$ cat src/rtl/fxp_pkg.sv
// Shared constants and helpers for the lane-parallel Q-format multiplier.
package fxp_pkg;

    localparam logic [1:0] RND_TRUNC     = 2'd0;
    localparam logic [1:0] RND_HALF_UP   = 2'd1;
    localparam logic [1:0] RND_HALF_EVEN = 2'd2;

    // Signed saturation bounds for a result of width w.
    function automatic longint sat_hi(input int unsigned w);
        return (longint'(1) << (w - 1)) - longint'(1);
    endfunction

    function automatic longint sat_lo(input int unsigned w);
        return -(longint'(1) << (w - 1));
    endfunction

    function automatic int unsigned popcount(input logic [63:0] v);
        int unsigned n;
        n = 0;
        for (int i = 0; i < 64; i++) begin
            n += 32'(v[i]);
        end
        return n;
    endfunction

endpackage

$ cat src/rtl/fxp_mul_lanes_if.sv
// Beat-level valid/ready bus for fxp_mul_lanes: operands in, results and statistics out.
interface fxp_mul_lanes_if #(
    parameter int unsigned LANES  = 4,
    parameter int unsigned DATA_W = 8,
    parameter int unsigned CNT_W  = 16
);
    logic                      i_valid;
    logic                      i_ready;
    logic [LANES*DATA_W-1:0]   i_data_a;
    logic [LANES*DATA_W-1:0]   i_data_b;
    logic [1:0]                i_rnd_mode;
    logic                      o_valid;
    logic                      o_ready;
    logic [LANES*DATA_W-1:0]   o_data;
    logic [LANES-1:0]          o_sat;
    logic                      i_clr_stat;
    logic [CNT_W-1:0]          o_sat_cnt;

    modport master (
        output i_valid, i_data_a, i_data_b, i_rnd_mode, o_ready, i_clr_stat,
        input  i_ready, o_valid, o_data, o_sat, o_sat_cnt
    );

    modport slave (
        input  i_valid, i_data_a, i_data_b, i_rnd_mode, o_ready, i_clr_stat,
        output i_ready, o_valid, o_data, o_sat, o_sat_cnt
    );

endinterface

$ cat src/rtl/fxp_round_sat.sv
// Per-lane rounding (bias + arithmetic shift) and clamp; the two halves sit on either
// side of the S2 register, so the shifted value leaves and re-enters this module.
module fxp_round_sat
    import fxp_pkg::*;
#(
    parameter int unsigned DATA_W    = 8,
    parameter int unsigned FRAC_BITS = 7
) (
    input  logic signed [2*DATA_W-1:0] prod_i,
    input  logic [1:0]                 mode_i,
    output logic signed [2*DATA_W:0]   shift_o,
    input  logic signed [2*DATA_W:0]   shift_i,
    output logic signed [DATA_W-1:0]   result_o,
    output logic                       sat_o
);
    localparam int unsigned EW = 2 * DATA_W + 1;
    localparam logic signed [EW-1:0] SatHi = EW'(sat_hi(DATA_W));
    localparam logic signed [EW-1:0] SatLo = EW'(sat_lo(DATA_W));

    logic signed [EW-1:0] ext;
    logic signed [EW-1:0] bias;
    logic signed [EW-1:0] sum;

    // One guard bit above the product keeps the bias addition from overflowing.
    always_comb begin
        ext  = {prod_i[2*DATA_W-1], prod_i};
        bias = '0;
        case (mode_i)
            RND_HALF_UP:   bias = EW'(1) << (FRAC_BITS - 1);
            RND_HALF_EVEN: bias = (EW'(1) << (FRAC_BITS - 1)) - EW'(1) + EW'(prod_i[FRAC_BITS]);
            default:       bias = '0;
        endcase
        sum     = ext + bias;
        shift_o = sum >>> FRAC_BITS;
    end

    always_comb begin
        result_o = shift_i[DATA_W-1:0];
        sat_o    = 1'b0;
        if (shift_i > SatHi) begin
            result_o = SatHi[DATA_W-1:0];
            sat_o    = 1'b1;
        end else if (shift_i < SatLo) begin
            result_o = SatLo[DATA_W-1:0];
            sat_o    = 1'b1;
        end
    end

endmodule

$ cat src/rtl/fxp_mul_lanes.sv
// Multi-lane signed Q-format multiplier, 3-stage pipeline with valid/ready backpressure.
// Optional saturation event counter built only when FXP_MUL_SAT_CNT_EN is defined.
module fxp_mul_lanes
    import fxp_pkg::*;
#(
    parameter int unsigned LANES     = 4,
    parameter int unsigned DATA_W    = 8,
    parameter int unsigned FRAC_BITS = 7,
    parameter int unsigned CNT_W     = 16
) (
    input  logic          clk,
    input  logic          rst_n,
    fxp_mul_lanes_if.slave bus
);
    localparam int unsigned PW = 2 * DATA_W;

    logic                    adv;
    logic                    s1_valid_q;
    logic [1:0]              s1_mode_q;
    logic signed [PW-1:0]    s1_prod_q [LANES];
    logic                    s2_valid_q;
    logic signed [PW:0]      s2_shift_q [LANES];
    logic                    o_valid_q;
    logic [LANES*DATA_W-1:0] o_data_q;
    logic [LANES-1:0]        o_sat_q;

    logic signed [PW-1:0]     prod_d [LANES];
    logic signed [PW:0]       shift_d [LANES];
    logic signed [DATA_W-1:0] res_d [LANES];
    logic [LANES-1:0]         sat_d;

    // Every stage moves in lockstep; bubbles are kept while stalled.
    assign adv         = !o_valid_q || bus.o_ready;
    assign bus.i_ready = adv;
    assign bus.o_valid = o_valid_q;
    assign bus.o_data  = o_data_q;
    assign bus.o_sat   = o_sat_q;

    for (genvar k = 0; k < LANES; k++) begin : g_lane
        assign prod_d[k] = PW'($signed(bus.i_data_a[k*DATA_W +: DATA_W]))
                         * PW'($signed(bus.i_data_b[k*DATA_W +: DATA_W]));

        fxp_round_sat #(
            .DATA_W    (DATA_W),
            .FRAC_BITS (FRAC_BITS)
        ) u_round_sat (
            .prod_i   (s1_prod_q[k]),
            .mode_i   (s1_mode_q),
            .shift_o  (shift_d[k]),
            .shift_i  (s2_shift_q[k]),
            .result_o (res_d[k]),
            .sat_o    (sat_d[k])
        );
    end

    always_ff @(posedge clk or negedge rst_n) begin
        if (!rst_n) begin
            s1_valid_q <= 1'b0;
            s1_mode_q  <= '0;
            s2_valid_q <= 1'b0;
            o_valid_q  <= 1'b0;
            o_data_q   <= '0;
            o_sat_q    <= '0;
            for (int k = 0; k < LANES; k++) begin
                s1_prod_q[k]  <= '0;
                s2_shift_q[k] <= '0;
            end
        end else if (adv) begin
            s1_valid_q <= bus.i_valid;
            s1_mode_q  <= bus.i_valid ? bus.i_rnd_mode : 2'b00;
            s2_valid_q <= s1_valid_q;
            o_valid_q  <= s2_valid_q;
            o_sat_q    <= s2_valid_q ? sat_d : '0;
            for (int k = 0; k < LANES; k++) begin
                s1_prod_q[k]                  <= bus.i_valid ? prod_d[k] : '0;
                s2_shift_q[k]                 <= s1_valid_q ? shift_d[k] : '0;
                o_data_q[k*DATA_W +: DATA_W]  <= s2_valid_q ? res_d[k] : '0;
            end
        end
    end

`ifdef FXP_MUL_SAT_CNT_EN
    localparam logic [32:0] CntMax = (33'd1 << CNT_W) - 33'd1;

    logic [CNT_W-1:0] sat_cnt_q;
    logic [CNT_W-1:0] sat_cnt_d;
    logic [32:0]      cnt_sum;

    // Clear wins over a same-cycle increment; the count sticks at its maximum.
    always_comb begin
        cnt_sum   = 33'(sat_cnt_q) + 33'(popcount(64'(o_sat_q)));
        sat_cnt_d = sat_cnt_q;
        if (bus.i_clr_stat) begin
            sat_cnt_d = '0;
        end else if (o_valid_q && bus.o_ready) begin
            sat_cnt_d = (cnt_sum > CntMax) ? CntMax[CNT_W-1:0] : cnt_sum[CNT_W-1:0];
        end
    end

    always_ff @(posedge clk or negedge rst_n) begin
        if (!rst_n) begin
            sat_cnt_q <= '0;
        end else begin
            sat_cnt_q <= sat_cnt_d;
        end
    end

    assign bus.o_sat_cnt = sat_cnt_q;
`else
    logic unused_clr_stat;
    assign unused_clr_stat = bus.i_clr_stat;
    assign bus.o_sat_cnt   = {CNT_W{1'b0}};
`endif

endmodule

$ cat src/flat_wrapper.sv
// flat-port wrapper written by rule: the top's interface ports become plain ports
module fxp_mul_lanes_flat import fxp_pkg::*;
#(
    parameter int unsigned LANES     = 4,
    parameter int unsigned DATA_W    = 8,
    parameter int unsigned FRAC_BITS = 7,
    parameter int unsigned CNT_W     = 16
)
  (clk, rst_n, bus_i_valid, bus_i_data_a, bus_i_data_b, bus_i_rnd_mode, bus_o_ready, bus_i_clr_stat, bus_i_ready, bus_o_valid, bus_o_data, bus_o_sat, bus_o_sat_cnt);
  fxp_mul_lanes_if #(.LANES(LANES), .DATA_W(DATA_W), .CNT_W(CNT_W)) bus_i ();
  input  logic clk;
  input  logic rst_n;
  input wire logic [$bits(bus_i.i_valid)-1:0] bus_i_valid;
  input wire logic [$bits(bus_i.i_data_a)-1:0] bus_i_data_a;
  input wire logic [$bits(bus_i.i_data_b)-1:0] bus_i_data_b;
  input wire logic [$bits(bus_i.i_rnd_mode)-1:0] bus_i_rnd_mode;
  input wire logic [$bits(bus_i.o_ready)-1:0] bus_o_ready;
  input wire logic [$bits(bus_i.i_clr_stat)-1:0] bus_i_clr_stat;
  output wire logic [$bits(bus_i.i_ready)-1:0] bus_i_ready;
  output wire logic [$bits(bus_i.o_valid)-1:0] bus_o_valid;
  output wire logic [$bits(bus_i.o_data)-1:0] bus_o_data;
  output wire logic [$bits(bus_i.o_sat)-1:0] bus_o_sat;
  output wire logic [$bits(bus_i.o_sat_cnt)-1:0] bus_o_sat_cnt;
  assign bus_i.i_valid = bus_i_valid;
  assign bus_i.i_data_a = bus_i_data_a;
  assign bus_i.i_data_b = bus_i_data_b;
  assign bus_i.i_rnd_mode = bus_i_rnd_mode;
  assign bus_i.o_ready = bus_o_ready;
  assign bus_i.i_clr_stat = bus_i_clr_stat;
  assign bus_i_ready = bus_i.i_ready;
  assign bus_o_valid = bus_i.o_valid;
  assign bus_o_data = bus_i.o_data;
  assign bus_o_sat = bus_i.o_sat;
  assign bus_o_sat_cnt = bus_i.o_sat_cnt;
  fxp_mul_lanes #(.LANES(LANES), .DATA_W(DATA_W), .FRAC_BITS(FRAC_BITS), .CNT_W(CNT_W)) u_core (.clk(clk), .rst_n(rst_n), .bus(bus_i));
endmodule
$ cat config.mk
export PLATFORM = asap7
export DESIGN_NAME = fxp_mul_lanes_flat
export DESIGN_NICKNAME = d
export VERILOG_FILES = /design/src/rtl/fxp_pkg.sv /design/src/rtl/fxp_mul_lanes_if.sv /design/src/rtl/fxp_round_sat.sv /design/src/rtl/fxp_mul_lanes.sv /design/src/flat_wrapper.sv
export SDC_FILE = /design/constraint.sdc
export NUM_CORES = 1
export LEC_CHECK = 0
export BUFFER_PORTS_ARGS = -buffer_cell BUFx3_ASAP7_75t_R
export CAP_MARGIN = 25
export CORE_MARGIN = 1.2
export CORE_UTILIZATION = 41
export CORNER = BC
export CTS_CLUSTER_DIAMETER = 25
export DETAILED_ROUTE_END_ITERATION = 16
export PLACE_DENSITY = 0.58
export REMOVE_ABC_BUFFERS = 1
export SLEW_MARGIN = 25
export SYNTH_ARGS = -nofsm -noshare
export SYNTH_HDL_FRONTEND = slang
export SYNTH_SLANG_ARGS = --single-unit
$ cat constraint.sdc
# times in ps, capacitances in fF
create_clock -name clk -period 383 [get_ports clk]
set_input_delay 0 -clock clk [delete_from_list [all_inputs] [get_ports clk]]
set_output_delay 0 -clock clk [all_outputs]
set_load 1 [all_outputs]
==> results of run 1 <==
-- state kept, by name (all words and copies together), names as in the netlist --
| register | cells |
|---|---|
| u_core.bus.o_data | 32 |
| u_core.bus.o_sat | 4 |
| u_core.bus.o_valid | 1 |
| u_core.s1_mode_q | 2 |
| u_core.s1_prod_q | 64 |
| u_core.s1_valid_q | 1 |
| u_core.s2_shift_q | 40 |
| u_core.s2_valid_q | 1 |
-- cells in the mapped netlist, types with 4 or more instances --
| master | instances | area, um^2 |
|---|---|---|
| OR3x2 | 9 | 0.919 |
| AO32x1 | 41 | 4.78 |
| OR2x2 | 27 | 2.36 |
| BUFx2 | 124 | 9.04 |
| MAJx2 | 48 | 6.30 |
| AO21x1 | 69 | 6.04 |
| AND4x1 | 41 | 4.18 |
| OA21x2 | 21 | 2.14 |
| OAI22x1 | 47 | 6.85 |
| XOR2x2 | 30 | 4.81 |
| AND3x1 | 31 | 2.71 |
| FAx1 | 195 | 39.8 |
| NAND2x1 | 80 | 7.00 |
| OR3x1 | 23 | 2.01 |
| OA221x2 | 4 | 0.933 |
| AND2x2 | 216 | 18.9 |
| AO221x1 | 4 | 0.583 |
| XNOR2x2 | 137 | 22.0 |
| OAI21x1 | 44 | 5.13 |
| OA211x2 | 5 | 0.583 |
| DFFASRHQNx1 | 145 | 55.0 |
| INVx1 | 343 | 15.0 |
| XNOR2x1 | 4 | 0.700 |
| NOR2x1 | 29 | 2.54 |
| AO22x1 | 7 | 0.919 |
| AOI21x1 | 29 | 3.38 |
| AO211x2 | 10 | 2.33 |
-- metrics by stage --
step / cells / TNS (ps) / utilization [%] / total power, W
after global routing: 2396 / 0 / 49.8 / 0.00531
after global placement: 2317 / -359 / 47.8 / 0.00438
after detailed placement: 2317 / -388 / 47.8 / 0.00439
final: 2396 / 0 / 49.8 / 0.00510
after CTS: 2396 / 0 / 49.8 / 0.00514
after floorplan: 1816 / -29566 / - / 0.00367
-- layer usage --
| metal | GRT usage [%] | up-vias | wire (um) |
|---|---|---|---|
| M2 | 18.7 | 9078 | 1630 |
| M7 | 0 | - | 0 |
| M6 | 0 | 0 | 0 |
| M1 | - | 5857 | - |
| M5 | 1.32 | 0 | 90 |
| M4 | 1.57 | 89 | 290 |
| M3 | 17.8 | 646 | 2340 |
-- critical path, delay by kind of cell --
kind                     cells  cell delay [ps]
AO/OA/AOI/OAI                3               64
XOR/XNOR                     1               25
adder cells (fa/ha/maj)      8              229
buffers and inverters        4               59
AND/OR/NAND/NOR              2               38
-- kinds of logic (layout without fill, tap and decap cells) --
group | after synthesis | count (layout) | share of synthesized area [%]
AO/OA/AOI/OAI | 284 | 284 | 14.9
XOR/XNOR | 171 | 171 | 12.0
adder cells (fa/ha/maj) | 243 | 243 | 20.1
buffers and inverters | 467 | 751 | 10.5
flip-flops | 145 | 145 | 24.0
other | 2 | 161 | 0.0382
AND/OR/NAND/NOR | 469 | 469 | 18.5
-- area by class of cell --
type                    instances  area [um^2]
fillers                      2881          275
multi-input cells            1167          150
clock buffers                  18         5.54
clock inverters                14         1.46
inverters                     343         15.0
repair buffers                376         33.0
well taps                     172         5.02
tie cells                     161         7.04
flip-flops and latches        145         55.0
-- final timing paths --
| check | from | to | slack (ps) |
|---|---|---|---|
| max | bus_i_data_b[2] | u_core.s1_prod_q[63] | 12 |
| min | bus_i_data_a[8] | u_core.s1_prod_q[32] | 5 |
| max reg2reg | u_core.bus.o_valid | u_core.s2_shift_q[2] | 111 |
| min reg2reg | u_core.s1_prod_q[50] | u_core.s1_prod_q[50] | 38 |
| max in group asynchronous | rst_n | u_core.s2_shift_q[40] | 272 |
| min in group asynchronous | rst_n | u_core.s1_prod_q[54] | 6 |
-- timing repair --
action                                  CTS  global route
endpoints found under the setup margin    0             1
endpoints found under the hold margin   175             0
hold buffers                             47             0
-- power by group through the flow --
stage / clock (W) / combinational [W] / sequential (W)
5_1_grt: 0.000748 / 0.00365 / 0.000907
3_5_place_dp: 0 / 0.00349 / 0.000905
6_report: 0.000722 / 0.00348 / 0.000894
3_3_place_gp: 0 / 0.00347 / 0.000902
2_1_floorplan: 0 / 0.00279 / 0.000883
4_1_cts: 0.000731 / 0.00351 / 0.000895
-- cell usage in the layout (no fill, tap or decap), types with 4 or more instances in the layout --
cell,n
BUFx16f,16
OR3x1,23
AND3x1,31
OAI22x1,47
XNOR2x1,4
OA221x2,4
MAJx2,48
AO21x1,69
TIEHIx1,145
AO211x2,10
OA211x2,5
BUFx6f,11
OR3x2,9
AO22x1,7
AOI21x1,29
FAx1,195
OA21x2,21
XOR2x2,30
DFFASRHQNx1,145
INVx1,342
AO32x1,41
AND4x1,41
BUFx3,318
NAND2x1,80
TIELOx1,16
INVx4,5
INVx3,5
AND2x2,216
INVx5,4
XNOR2x2,137
OR2x2,27
AO221x1,4
NOR2x1,28
BUFx2,46
OAI21x1,44
==> run metrics, run 1 <==
setup slack after layout=12.5 ps; fmax=2.70 GHz; final antenna-violating net count=0; Synth-to-Final Area Change=18.8%; root buffer cell=BUFx8; clock buffer count from CTS=17; Hold Path Depth=6; DR iter-0 viols=350; Port Buffers=107; Worst slew margin=23.0%; # nets final=2477; FF-to-FF path depth=4; warnings from Yosys=1; Sink Count=145; worst-path cell chain=BUFx2 > BUFx3 > AND2x2 > FAx1 > INVx1 > FAx1 > BUFx3 > XOR2x2 > FAx1 > FAx1 > FAx1 > MAJx2 > OA221x2 > OA21x2 > MAJx2 > MAJx2 > OR3x1 > AO32x1; post-synthesis cell area=229 um^2; P per Cell Area=18700 nW/um^2; endpoint class of the critical path=flop; CTS max path bufs=2; power share of the clock group=14.2%; status=complete, no violations; final setup fails=0; internal power=0.00308 W; Worst Tran Pin Value=246 ps; switching portion of total power=39.6%; Peak VDD IR=6.64 mV; DRC viols=0; hold_ws=4.65 ps; Cell Area, Placed=262 um^2; clk slew on worst S/H paths=11 ps; Initial Util=41.9%; DIE AREA=678 um^2; Die X-Extent=26.0 um; share of layout cells above drive strength 1=41.5%; ys flop type=DFFASRHQNx1; Worst path slowest cell=FAx1; max incr delay on CP=47 ps; sw power=0.00202 W; post-synthesis sequential area ratio=24.0%; ANT cells=0; Netlist cell types=35; sequential share of power=17.5%; CTS tree=built; Post-Place Setup Slack=-36.8 ps; number of global-route vias before repair=15700; mean post-synth cell area=0.129 um^2; drt total wl=4350 um; min Tclk post-route=371 ps; drt via density=6.54; Hold/Removal Path Class=input port to flop; later-pin clock latency in the skew report=62 ps; final worst-path cycle share=96.7%; unrepaired setup endpoints after global routing=false; remaining global-route overflow=0; core area=547 um^2; Crit path arrival time=420 ps; router iterations before antenna repair=4; first-pass GRT wire length=7440 um; Post-synth ARST share=100%; clock skew=6.60 ps; Post-Synthesis Cells=1781; I/O pin cnt=125; largest net degree at the start of global routing=79; GRT Util Overall=8.15%; Site Rows=86; Most Frequent Cell on Critical Path=FAx1; H-tree Lvls=4; fin area=272 um^2; routed vias=15700; final hold vios=0; Slew Limit Fails=0; Worst Setup Path Type=input port to flop; number of synthesized register bits=145; WL/cell=1.82 um; Max Cap Viol=0; dpl hpwl=3550 um; Combinational Power Share=68.3%; Leakage Power=173 nW; Critical Path RT=433 ps; # Post-CTS Setup Buffers=0; GPL Wtd Cong=0.560; Crit Path Max Fanout=8; Startpoint Class=input port; Die H=26.0 um
Note: power is estimated with default switching activity, not from simulation.
==> run 2, diff against run 1 <==
--- a/config.mk
+++ b/config.mk
@@ -12,7 +12,7 @@
 export CORNER = BC
 export CTS_CLUSTER_DIAMETER = 25
 export DETAILED_ROUTE_END_ITERATION = 16
-export PLACE_DENSITY = 0.58
+export PLACE_DENSITY = 0.56
 export REMOVE_ABC_BUFFERS = 1
 export SLEW_MARGIN = 25
 export SYNTH_ARGS = -nofsm -noshare
==> constraint.sdc (replaced) <==
# times in ps, capacitances in fF
create_clock -name clk -period 380 [get_ports clk]
set_input_delay 0 -clock clk [delete_from_list [all_inputs] [get_ports clk]]
set_output_delay 0 -clock clk [all_outputs]
set_load 1 [all_outputs]
==> run 2 against run 1 <==
Compared with the run above:
- sequential cell count did not move
- clock-buffer cell count rose by 6
- die area is the same
- worst hold slack lost 3.4 ps
- sequential power is 0.8% higher
- largest cell class unchanged
- routed wire length shrank 1.7%
- first-iteration DRC count decreased by 8.6%
- non-clock buffer count rose by 1
- critical path depth down 2
- total power up 2.8%
- clock power rose by 10%
- clock skew up 0.10 ps
- highest routed layer unchanged
- critical endpoint is now u_core.s1_prod_q[47]
==> run metrics, run 2 (synthesis gave the netlist of run 1 again) <==
I/O pin cnt=125; Port Buffers=107; Initial Util=41.9%; fmax=2.72 GHz; Layout fillers=2943; ANT cells=0; Site Rows=86; first-pass GRT wire length=7280 um; Crit path arrival time=417 ps; Post-Place Setup Slack=-40.7 ps; fin area=274 um^2; Startpoint Class=input port; Peak VDD IR=7.52 mV; CTS max path bufs=2; Die H=26.0 um; share of layout cells above drive strength 1=41.6%; drt total wl=4280 um; Critical Path RT=430 ps; P per Cell Area=19200 nW/um^2; clock skew=6.70 ps; GPL Wtd Cong=0.554; Setup TNS=0 ps; Leakage Power=175 nW; Worst Setup Path Type=input port to flop; clk slew on worst S/H paths=11 ps; Worst Tran Pin Value=229 ps; Crit Path Max Fanout=6; router iterations before antenna repair=4; Sink Count=145; status=complete, no violations; Die X-Extent=26.0 um; remaining global-route overflow=0; CTS tree=built; GRT Util Overall=7.97%; max reg flops=64; DR iter-0 viols=320; setup slack after layout=12.2 ps; routed vias=15400; final hold vios=0; DRC viols=0; Synth-to-Final Area Change=19.4%; later-pin clock latency in the skew report=62 ps; number of global-route vias before repair=15500; clock buffer count from CTS=17; final antenna-violating net count=0; Most Frequent Cell on Critical Path=FAx1; final worst-path cycle share=96.8%; final setup fails=0; Hold/Removal Path Class=input port to async pin; commonest non-fill, non-tap cell in the layout=INVx1; Worst path slowest cell=FAx1; Pwr Total=0.00524 W; max incr delay on CP=49 ps; most frequent cells in the layout=INVx1, BUFx3, AND2x2, FAx1; endpoint class of the critical path=flop; WL/cell=1.79 um; largest net degree at the start of global routing=103; H-tree Lvls=4; Worst slew margin=28.3%; DIE AREA=678 um^2; root buffer cell=BUFx8; Slew Limit Fails=0; drt via density=6.43; Reg with most FFs=u_core.s1_prod_q; dpl hpwl=3530 um; core area=547 um^2; Max Cap Viol=0; # nets final=2478; min Tclk post-route=368 ps; Cell Area, Placed=263 um^2; worst-path cell chain=BUFx2 > BUFx6f > AND2x2 > XNOR2x2 > FAx1 > XOR2x2 > FAx1 > FAx1 > FAx1 > MAJx2 > OA221x2 > OA21x2 > MAJx2 > MAJx2 > OR3x1 > AO32x1
[run 2: cell types whose count changed in the layout (fill, tap and decap cells not counted), sizes merged]
cell  before  now
BUF      394  401
INV      356  350
[run 2: area by class of cell]
cell class	instances	area, um^2	share of cell area, %
inverters	343	15.0	5.50
clock buffers	24	6.78	2.48
multi-input cells	1167	150	54.9
clock inverters	8	0.948	0.346
tie cells	161	7.04	2.57
repair buffers	377	33.6	12.3
flip-flops and latches	145	55.0	20.1
well taps	172	5.02	1.83
[run 2: worst max-delay path: cells and delay by family]
kind	cells	cell delay, ps
buf+inv	2	24
simple gates	2	35
fa+ha+maj	7	230
compound gates	3	65
xor+xnor	2	60
[run 2: path summary, 6_finish.rpt]
path                                           start                    end  slack [ps]  cells after the start
worst max-delay path                 bus_i_data_b[8]   u_core.s1_prod_q[47]          12                     16
worst min-delay path                           rst_n   u_core.s1_prod_q[10]           1                      6
worst max register to register   u_core.s1_mode_q[1]  u_core.s2_shift_q[25]         111                      7
worst min register to register  u_core.s1_prod_q[50]   u_core.s1_prod_q[50]          38                      1
max in group asynchronous                      rst_n   u_core.s1_prod_q[41]         300                      6
min in group clk                     bus_i_data_b[8]   u_core.s1_prod_q[33]           1                      6
[run 2: per-layer routing]
layer / global-route usage, % / routed length, um / vias to the layer above
M5: 1.41 / 99 / 0
M3: 17.1 / 2260 / 531
M4: 1.72 / 266 / 91
M2: 18.3 / 1660 / 8937
M7: 0 / 0 / -
M6: 0 / 0 / 0
M1: - / - / 5863
[run 2: repair_timing]
action,4_1_cts,5_1_grt
endpoints found under the hold margin,78,14
resized for setup,0,8
setup buffers,0,3
setup endpoints to repair,0,5
hold buffers,40,1
[run 2: power breakdown]
group | internal (W) | total [W] | switching, W
clock network | 0.000524 | 0.000797 | 0.000273
logic | 0.00196 | 0.00354 | 0.00158
registers | 0.000733 | 0.000901 | 0.000168
total | 0.00322 | 0.00524 | 0.00202
[run 2: per-stage QoR]
stage               utilization (%)  hold slack (ps)  instances
floorplan                         -            -16.9       1816
global placement               48.0             19.9       2324
detailed placement             48.0             19.3       2324
CTS                            50.0            0.209       2396
global route                   50.0             1.44       2397
finish                         50.0             1.30       2397
==> run 3, diff against run 2 <==
--- a/config.mk
+++ b/config.mk
@@ -8,11 +8,12 @@
 export BUFFER_PORTS_ARGS = -buffer_cell BUFx3_ASAP7_75t_R
 export CAP_MARGIN = 25
 export CORE_MARGIN = 1.2
-export CORE_UTILIZATION = 41
+export CORE_UTILIZATION = 50
 export CORNER = BC
+export CTS_BUF_LIST = BUFx4_ASAP7_75t_R BUFx8_ASAP7_75t_R
 export CTS_CLUSTER_DIAMETER = 25
 export DETAILED_ROUTE_END_ITERATION = 16
-export PLACE_DENSITY = 0.56
+export PLACE_DENSITY = 0.66
 export REMOVE_ABC_BUFFERS = 1
 export SLEW_MARGIN = 25
 export SYNTH_ARGS = -nofsm -noshare
==> constraint.sdc (replaced) <==
# times in ps, capacitances in fF
create_clock -name clk -period 460 [get_ports clk]
set_input_delay 0 -clock clk [delete_from_list [all_inputs] [get_ports clk]]
set_output_delay 0 -clock clk [all_outputs]
set_load 1 [all_outputs]
==> run 3 against run 2 <==
Compared with the run above:
- worst setup slack better by 53 ps
- global-route usage up 0.79 points
- first-iteration DRC count up 27%
- register-to-register slack better by 56 ps
- critical path type unchanged
- core utilization up 5.4 points
==> run metrics, run 3 (synthesis gave the netlist of run 1 again) <==
status=complete, no violations; min Tclk post-route=395 ps; Max Cap Viol=0; dpl hpwl=3110 um; Worst slew margin=34.0%; Synth-to-Final Area Change=8.78%; Critical Path RT=501 ps; DIE AREA=567 um^2; clock skew=3.21 ps; Die X-Extent=23.8 um; router iterations before antenna repair=3; Worst R2R End=u_core.s1_prod_q[23]; fmax=2.53 GHz; WL/cell=1.84 um; FF-to-FF setup slack=167 ps; Leakage Power=154 nW; # nets final=2256; max reg flops=64; Die H=23.8 um; Most Frequent Cell on Critical Path=FAx1; Setup TNS=0 ps; first-pass GRT wire length=6720 um; Peak VDD IR=5.96 mV; Initial Util=51.0%; worst-path cell chain=BUFx2 > BUFx3 > AND2x2 > FAx1 > INVx1 > FAx1 > XOR2x2 > FAx1 > FAx1 > FAx1 > MAJx2 > OA221x2 > OA21x2 > MAJx2 > MAJx2 > OR3x1 > AO32x1; max incr delay on CP=48 ps; final antenna-violating net count=0; hold_ws=3.27 ps; clk slew on worst S/H paths=12 ps; clock buffer count from CTS=17; I/O pin cnt=125; CTS tree=built; reg2reg start=u_core.bus.o_valid; core area=449 um^2; register area=55.0 um^2; share of layout cells above drive strength 1=35.0%; multi-input logic area=150 um^2; final hold vios=0; worst path buffer plus inverter count=3; most frequent cells in the layout=INVx1, AND2x2, FAx1, DFFASRHQNx1, TIEHIx1; Hold EP=u_core.s1_prod_q[1]; final setup fails=0; ANT cells=0; commonest non-fill, non-tap cell in the layout=INVx1; final worst-path cycle share=85.8%; largest net degree at the start of global routing=121; DR iter-0 viols=407; drt total wl=3970 um; DRC viols=0; Sink Count=145; Port Buffers=107; PostCTS Resize Cnt=0; Startpoint Class=input port; routed vias=14600; GRT Util Overall=8.76%; GPL Wtd Cong=0.552; Layout fillers=2474; CTS max path bufs=2; later-pin clock latency in the skew report=48 ps; H-tree Lvls=4; Crit path arrival time=435 ps; P per Cell Area=15000 nW/um^2; Site Rows=78; unrepaired setup endpoints after global routing=false; Hold Path Depth=4; Worst path slowest cell=FAx1; Crit Path Max Fanout=10; remaining global-route overflow=0; number of global-route vias before repair=14200; Reg with most FFs=u_core.s1_prod_q; Worst Tran Pin Value=211 ps; Worst Setup Path Type=input port to flop; Hold/Removal Path Class=input port to flop; drt via density=6.78; FF-to-FF path depth=5; Top delay family on crit path=adder cells; endpoint class of the critical path=flop; Slew Limit Fails=0; HP Start=bus_i_data_b[25]; root buffer cell=BUFx8
## run 3: how the worst max path moves through the flow
stage                  startpoint              endpoint  cells after the start
6_report         bus_i_data_a[24]  u_core.s1_prod_q[15]                     17
3_3_place_gp     bus_i_data_b[27]  u_core.s1_prod_q[15]                     16
3_5_place_dp     bus_i_data_b[16]  u_core.s1_prod_q[31]                     16
2_1_floorplan  u_core.bus.o_valid  u_core.s1_prod_q[15]                      5
5_1_grt          bus_i_data_a[24]  u_core.s1_prod_q[15]                     17
4_1_cts          bus_i_data_a[24]  u_core.s1_prod_q[15]                     17
## run 3: where the power goes
group	switching, W	total (W)	internal [W]
Sequential	0.000139	0.000743	0.000604
Combinational	0.00124	0.00262	0.00138
Clock	0.000177	0.000374	0.000196
## run 3: repair_timing
| action | 4_1_cts | 5_1_grt |
|---|---|---|
| endpoints found under the hold margin | 44 | 4 |
| hold buffers | 38 | 1 |
| setup buffers | 0 | 0 |
## run 3: area by class of cell
cell class / instances / area share (%)
Timing Repair Buffer: 155 / 5.38
Tie cell: 161 / 2.83
Multi-Input combinational cell: 1167 / 60.2
Inverter: 343 / 6.03
Clock buffer: 20 / 1.35
Tap cell: 156 / 1.83
Clock inverter: 12 / 0.322
Sequential cell: 145 / 22.1
## run 3: metrics by stage
stage	utilization (%)	std cells	power (W)	setup WS (ps)	instance area, um^2
global route	55.5	2159	0.00389	44.8	249
floorplan	-	1816	0.00306	-417	227
CTS	55.4	2157	0.00375	64.8	249
global placement	53.8	2087	0.00336	27.5	242
finish	55.5	2159	0.00373	65.3	249
detailed placement	53.8	2087	0.00337	23.3	242
## run 3: tightest hold or removal path: stages
cell	delay, ps
BUFx3	19
AND2x2	17
XNOR2x2	18
OAI22x1	6
## run 3: per-layer routing
layer  routed length [um]  up-vias  global-route usage, %
M7                      0        -                      0
M6                      0        0                      0
M5                    100        0                   1.61
M4                    288       82                   1.83
M3                   2090      573                   18.5
M2                   1480     8575                   20.7
M1                      -     5416                      -
